--- config.mk ---
export PLATFORM = ihp-sg13g2
export DESIGN_NAME = seq_detect_ctrl
export DESIGN_NICKNAME = d
export VERILOG_FILES = /design/src/rtl/seq_detect_pkg.sv /design/src/rtl/seq_detect_core.sv /design/src/rtl/seq_detect_ctrl.sv
export SDC_FILE = /design/constraint.sdc
export NUM_CORES = 1
export LEC_CHECK = 0
export BUFFER_PORTS_ARGS = -buffer_cell sg13g2_buf_2
export CAP_MARGIN = 20
export CORE_ASPECT_RATIO = 1.2
export CORE_UTILIZATION = 50
export CTS_BUF_LIST = sg13g2_buf_8
export CTS_CLUSTER_SIZE = 7
export DETAILED_ROUTE_END_ITERATION = 10
export PLACE_DENSITY = 0.76
export SLEW_MARGIN = 20
export SYNTH_ARGS = -nofsm -noshare
export SYNTH_HDL_FRONTEND = slang
export SYNTH_SLANG_ARGS = --single-unit
export TNS_END_PERCENT = 20
--- constraint.sdc ---
create_clock -name clk -period 1.4 [get_ports clk]
set_input_delay 0.21 -clock clk [delete_from_list [all_inputs] [get_ports clk]]
set_output_delay 0.21 -clock clk [all_outputs]
set_load 0.005 [all_outputs]
--- src/rtl/seq_detect_pkg.sv ---
// Shared FSM encoding and default widths for the serial sequence detector.
package seq_detect_pkg;

  localparam int unsigned DEF_DATA_W = 8;
  localparam int unsigned DEF_PAT_W  = 4;
  localparam int unsigned DEF_CNT_W  = 8;

  typedef enum logic {
    IDLE  = 1'b0,
    SHIFT = 1'b1
  } state_t;

endpackage

--- src/rtl/seq_detect_core.sv ---
// Bit-serial history, fill tracking and registered pattern compare.
// SEQ_DETECT_NO_OVERLAP_EN: restart fill after every match so matches never share bits.
module seq_detect_core #(
  parameter int unsigned PAT_W = 4
) (
  input  logic             clk,
  input  logic             reset,
  input  logic             clear,
  input  logic             shift_en,
  input  logic             bit_in,
  input  logic             fill_clr,
  input  logic [PAT_W-1:0] pat,
  output logic             hit,
  output logic             match
);

  localparam int unsigned FILL_W = $clog2(PAT_W + 1);
  localparam logic [FILL_W-1:0] FILL_MAX = FILL_W'(PAT_W);

  logic [PAT_W-1:0]  hist;
  logic [PAT_W-1:0]  hist_next;
  logic [FILL_W-1:0] fill;
  logic [FILL_W-1:0] fill_next;

  always_comb begin
    hist_next = {hist[PAT_W-2:0], bit_in};
    fill_next = (fill == FILL_MAX) ? FILL_MAX : fill + 1'b1;
    hit       = shift_en && (fill_next == FILL_MAX) && (hist_next == pat);
  end

  always_ff @(posedge clk) begin
    if (reset || clear) begin
      hist  <= '0;
      fill  <= '0;
      match <= 1'b0;
    end else begin
      match <= hit;
      if (shift_en) begin
        hist <= hist_next;
`ifdef SEQ_DETECT_NO_OVERLAP_EN
        fill <= hit ? '0 : fill_next;
`else
        fill <= fill_next;
`endif
      end else if (fill_clr) begin
        fill <= '0;
      end
    end
  end

endmodule

--- src/rtl/seq_detect_ctrl.sv ---
// Word-to-bit scheduler, config registers and saturating match counter with sticky irq.
// Overlap behaviour is selected in seq_detect_core via SEQ_DETECT_NO_OVERLAP_EN.
module seq_detect_ctrl
  import seq_detect_pkg::*;
#(
  parameter int unsigned DATA_W = DEF_DATA_W,
  parameter int unsigned PAT_W  = DEF_PAT_W,
  parameter int unsigned CNT_W  = DEF_CNT_W
) (
  input  logic              clk,
  input  logic              reset,
  input  logic              enable,
  input  logic              in_valid,
  input  logic [DATA_W-1:0] in_data,
  output logic              in_ready,
  input  logic              cfg_we,
  input  logic [PAT_W-1:0]  cfg_pat,
  input  logic [CNT_W-1:0]  cfg_thresh,
  input  logic              clear,
  output logic              busy,
  output logic              match,
  output logic [CNT_W-1:0]  match_count,
  output logic              irq
);

  localparam int unsigned IDX_W = (DATA_W > 1) ? $clog2(DATA_W) : 1;

  state_t            state;
  state_t            state_next;
  logic [IDX_W-1:0]  bit_idx;
  logic [DATA_W-1:0] word;
  logic [PAT_W-1:0]  pat;
  logic [CNT_W-1:0]  thresh;
  logic              accept;
  logic              cfg_load;
  logic              shift_en;
  logic              hit;
  logic [CNT_W-1:0]  count_inc;

  assign in_ready = (state == IDLE) && enable;
  assign busy     = (state == SHIFT);
  assign accept   = in_valid && in_ready;
  assign shift_en = (state == SHIFT);
  // Config is only taken on an idle edge that does not also accept a word.
  assign cfg_load = cfg_we && (state == IDLE) && !accept;

  always_comb begin
    state_next = state;
    case (state)
      IDLE:    if (accept) state_next = SHIFT;
      SHIFT:   if (bit_idx == '0) state_next = IDLE;
      default: state_next = IDLE;
    endcase
  end

  always_ff @(posedge clk) begin
    if (reset) begin
      state   <= IDLE;
      bit_idx <= '0;
      word    <= '0;
      pat     <= '0;
      thresh  <= '0;
    end else begin
      state <= state_next;
      if (accept) begin
        word    <= in_data;
        bit_idx <= IDX_W'(DATA_W - 1);
      end else if (shift_en) begin
        bit_idx <= bit_idx - 1'b1;
      end
      if (cfg_load) begin
        pat    <= cfg_pat;
        thresh <= cfg_thresh;
      end
    end
  end

  seq_detect_core #(
    .PAT_W(PAT_W)
  ) u_core (
    .clk      (clk),
    .reset    (reset),
    .clear    (clear),
    .shift_en (shift_en),
    .bit_in   (word[bit_idx]),
    .fill_clr (cfg_load),
    .pat      (pat),
    .hit      (hit),
    .match    (match)
  );

  assign count_inc = (match_count == '1) ? match_count : match_count + 1'b1;

  always_ff @(posedge clk) begin
    if (reset || clear) begin
      match_count <= '0;
      irq         <= 1'b0;
    end else if (hit) begin
      match_count <= count_inc;
      if ((thresh != '0) && (count_inc == thresh)) irq <= 1'b1;
    end
  end

endmodule

---- Word level (Yosys, flattened, before mapping) ----
Index checks and enable logic that the tools add are counted.
cells by class
  add/sub/neg operators ................... 3
  $mul .................................... 0
  divide/modulo/power cells ............... 0
  magnitude comparators ................... 1
  equality and inequality tests ........... 5
  shift-type cells ........................ 0
  mux-type cells .......................... 11
  bitwise gates (word level) .............. 1
  reductions and logical operators ........ 14
operator list
  cell                 number
  $mux 3               5
  $add 8x1->8 const B  1
  $eq 8x8->1           1
  $eq 8x8->1 const B   1
  $mux 8               1
  $reduce_bool 8->1    1
  $logic_and 1x1->1    7
  $eq 3x3->1 const B   2
  $eq 4x4->1           1
  $lt 3x4->1 const B   1
  $reduce_bool 2->1    2
  $add 3x1->3 const B  1
  $bmux 1 s3           1
  $logic_not 3->1      1
  $mux 1               3
  $sub 3x1->3 const B  1
  $pmux 1 s2           1
  $reduce_and 2->1     1
  $logic_not 1->1      1
  $logic_or 1x1->1     1
  $not 1->1            1
word-level totals
  flip-flop bits (word level) ............. 40
  bits in latches ......................... 0
  RAM bits ................................ 0
  ROM bits ................................ 0
  input bits .............................. 26
  output and inout bits ................... 12
  logic and storage cells ................. 45
  memories ................................ 0

---- Longest topological paths before layout ----
  word-level depth ........................ 7
  mapped depth ............................ 8

---- By module ----
A second synthesis with hierarchy kept.
second synthesis, totals
  cell total of the unflattened synthesis .. 251
  area, all modules ....................... 4007.9 sq um
modules (own cells, without submodules)
  module           instances  cells an instance  area each (sq um)  seq. area each (sq um)
  seq_detect_ctrl  1          205                3287.7             1616.6
  seq_detect_core  1          46                 720.2              342.9

---- Least setup slack after synthesis ----
No wires, ideal clock.
  path type ............................... register to register
  start ................................... register bit_idx[1]
  end ..................................... register match_count[5]
  library setup time ...................... 138 ps
  data arrival time ....................... 1143 ps
  required time ........................... 1262 ps
  slack ................................... 118 ps
  cell stages (with the launch flop) ...... 9
  path buffers ............................ 2
  cell sequence ........................... dfrbpq_1 mux4_1 mux2_2 xnor2_1 and3_1 buf_8 buf_16 nand2_1 a221oi_1
between the ends
  cells in the longest elaborated chain, start to end .. 4
ends and longest elaborated chain
  element                       RTL line               source
  from (decl)                   seq_detect_ctrl.sv:30  logic [IDX_W-1:0] bit_idx;
  from (signal assigned)        seq_detect_ctrl.sv:67  bit_idx <= IDX_W'(DATA_W - 1);
  from (signal assigned)        seq_detect_ctrl.sv:69  bit_idx <= bit_idx - 1'b1;
  $bmux 1 s3                    seq_detect_ctrl.sv:85  .bit_in (word[bit_idx]),
  $mux 1 (not written as such)  seq_detect_ctrl.sv:85
  $eq 4x4->1                    seq_detect_core.sv:28  hit = shift_en && (fill_next == FILL_MAX) && (hist_next == pat);
  $logic_and 1x1->1             seq_detect_core.sv:28
  to (signal assigned)          seq_detect_ctrl.sv:99  match_count <= count_inc;
  to (decl)                     seq_detect_ctrl.sv:22  output logic [CNT_W-1:0] match_count,
Every way passes these cells. The select of a mux whose other input is x is not followed.
A chain may end at the register's enable or synchronous reset.

---- Worst setup path after layout ----
  start ................................... register bit_idx[1]
  end ..................................... register match_count[4]
Same word-level chain as after synthesis.

==> run metrics <==
status=finished, final reports clean; reg2reg setup slack=0.08 ns; Final Max Slew Viols=0; Pwr Density=520 mW/mm^2; Antenna Nets Post-Route=0; Data arrival, critical path=approximately 1.4 ns; HPWL Detailed=roughly 5.7 mm; detailed-route wire length=7.20 mm; Synth area leader=dfrbpq_1; largest net degree at the start of global routing=9; Max-Slew Margin vs Limit=90.8%; All-Layer GR Usage=6.66%; Max clock buf depth=2; Initial Util=53.0%; post-synthesis mux area share=2.34%; Worst Setup End Kind=register; Worst-Margin Slew=around 0.23 ns; # port buffers=37; setup TNS=0 ns; final cell count without fillers=352; vias in the first global route=slightly below 2k; Synth top area share=47.7%; Final Core Density=63.6%; synthesized area per cell=15.9 sq um; Cell Area, Synth=0.00411 sq mm; CTS sink count=40; yosys warns=1; CTS clk-pin slew, worst paths=0.03 ns; Static Leak=197 nW; xor/xnor share of the synthesized area=about 3.9%; Yosys cell types=32; FMAX=759 MHz; Max-Cap Viols=0; P&R area growth vs syn=20.1%; # diodes=0; Cells after DPL=roughly 340; simple-gate share of the synthesized area=25.1%; commonest cells after routing, fill and taps aside=nand2_1, tiehi, dfrbpq_1, buf_2, a21oi_1; post-synthesis compound-gate area fraction=14.3%; crit share post-route=94.2%; row count=25; Synth Instances=about 260; FF-to-FF path depth=7; FF+latch count, synth=40; drt first pass iters=4; First DRT Iteration DRCs=147; min-delay worst type=input port to register; CTS buffer count=9; CTS tree=done; placed inst area=0.00471 sq mm; total grt overflow=0; Core Area=0.00776 sq mm; fin crit period=1.32 ns; Ports=38; CP max FO=5; CTS Root Cell=buf_8; vias per cell=5.75; Crit Path Class=register to register; Tap Cells=0; die area=0.0158 sq mm; Clock Latency Late Sink=about 0.17 ns; DRC viols=0; Hold Buf Count CTS=0; fin nets=380; register area share after synthesis=47.7%; total power=about 2.6 mW; routability cong.=0.497; final number of setup-violating endpoints=0; layout cell share with drive strength beyond 1=approximately 15%; Final Hold Viols=0; Final Skew=0.00188 ns; Peak VDD IR=7950 uV; startpoint class of the critical path=register; initial antenna violation count=0; Routed wire per std cell=between 20 and 25 um; leading post-synthesis cells by cell area=dfrbpq_1, nand2_1, a21oi_1, a221oi_1, o21ai_1; RSZ-0062 raised after global routing=false; combinational family with the most area after synthesis=simple AND/OR/NAND/NOR gates; Die X=118 um; Vias=2023; commonest non-fill, non-tap cell in the layout=nand2_1; first-pass GRT wire length=11.6 mm; Critical Path RT=roughly 1.4 ns; final instance area=0.00494 sq mm; hold path depth=3; max-fanout violation count=0; die height=~130 um; # H-tree levels=3
-- where the power goes --
| part | internal, mW | switching (mW) |
|---|---|---|
| combinational | 0.0850 | 0.0879 |
| sequential | 1.61 | 0.0285 |
| clock | 0.471 | 0.288 |
-- cell type report --
type                            instances  area (sq um)
Clock buffer                            9           212
Fill cell                             413          2820
Inverter                                7          38.1
Multi-Input combinational cell        191          1880
Sequential cell                        40          1960
Tie cell                               40           290
Timing Repair Buffer                   65           559
-- critical path, stage by stage, from the launching register on --
cell,delay [ns]
dfrbpq_2,0.22
mux4_1,0.24
mux2_2,0.14
xnor2_1,0.08
and3_2,0.19
buf_1,0.09
and2_1,0.12
a221oi_1,0.09
-- path summary, 6_finish.rpt --
path / from / to
max: bit_idx[1] / match_count[4]
min: in_data[3] / word[3]
max reg2reg: bit_idx[1] / match_count[4]
min reg2reg: irq / irq
-- routing by layer --
layer   track usage (%)  part of all wire (%)  wire [um]  vias to the layer above
Metal2             17.4                    53       3790                      890
Metal1                -                     -          -                     1078
Metal4            0.122                   3.4        242                        2
Metal3             10.1                    44       3150                       53
Metal5                0                  0.19         14                        -
-- stage by stage --
| step | hold WS [ns] | setup slack [ns] |
|---|---|---|
| after CTS | 0.199 | 0.0197 |
| final | 0.209 | 0.0817 |
| after global placement | 0.276 | 0.0504 |
| after global routing | 0.196 | 0.00276 |
| after floorplan | 0.270 | 0.118 |
| after detailed placement | 0.292 | 0.00476 |
-- sequential cells by signal, indices dropped and copies added (netlist names) --
name and count:
busy 1, u_core.hist 3, u_core.fill 3, pat 4, thresh 8, bit_idx 3
word 8, irq 1, match_count 8, u_core.match 1
-- Yosys cell counts --
master,instances
nand3_1,6
nor3_1,6
xor2_1,6
mux2_2,1
nor2_2,1
dfrbpq_1,40
nor4_1,1
o21ai_1,10
or2_1,3
a221oi_1,8
nand3b_1,3
buf_16,1
and2_1,4
buf_8,3
buf_1,12
nand2_1,54
a21oi_1,36
a22oi_1,5
or4_1,1
nor2b_1,8
and4_1,4
nor2_1,11
nand2b_1,6
buf_2,3
nor4_2,1
tiehi,1
and3_1,4
inv_1,7
or3_1,1
xnor2_1,5
nand4_1,4
mux4_1,2
-- cells by family after synthesis --
family / Yosys count
flip-flops: 40
AND/OR/NAND/NOR: 118
other: 1
AO/OA/AOI/OAI: 59
buffers and inverters: 26
XOR/XNOR: 11
multiplexers: 3
-- what timing repair did --
action,4_1_cts,5_1_grt
gates cloned,0,0
setup buffers,0,1
endpoints found under the setup margin,1,7
pin swaps,0,1
resized for setup,1,2
Note: power is estimated with default switching activity, not from simulation.
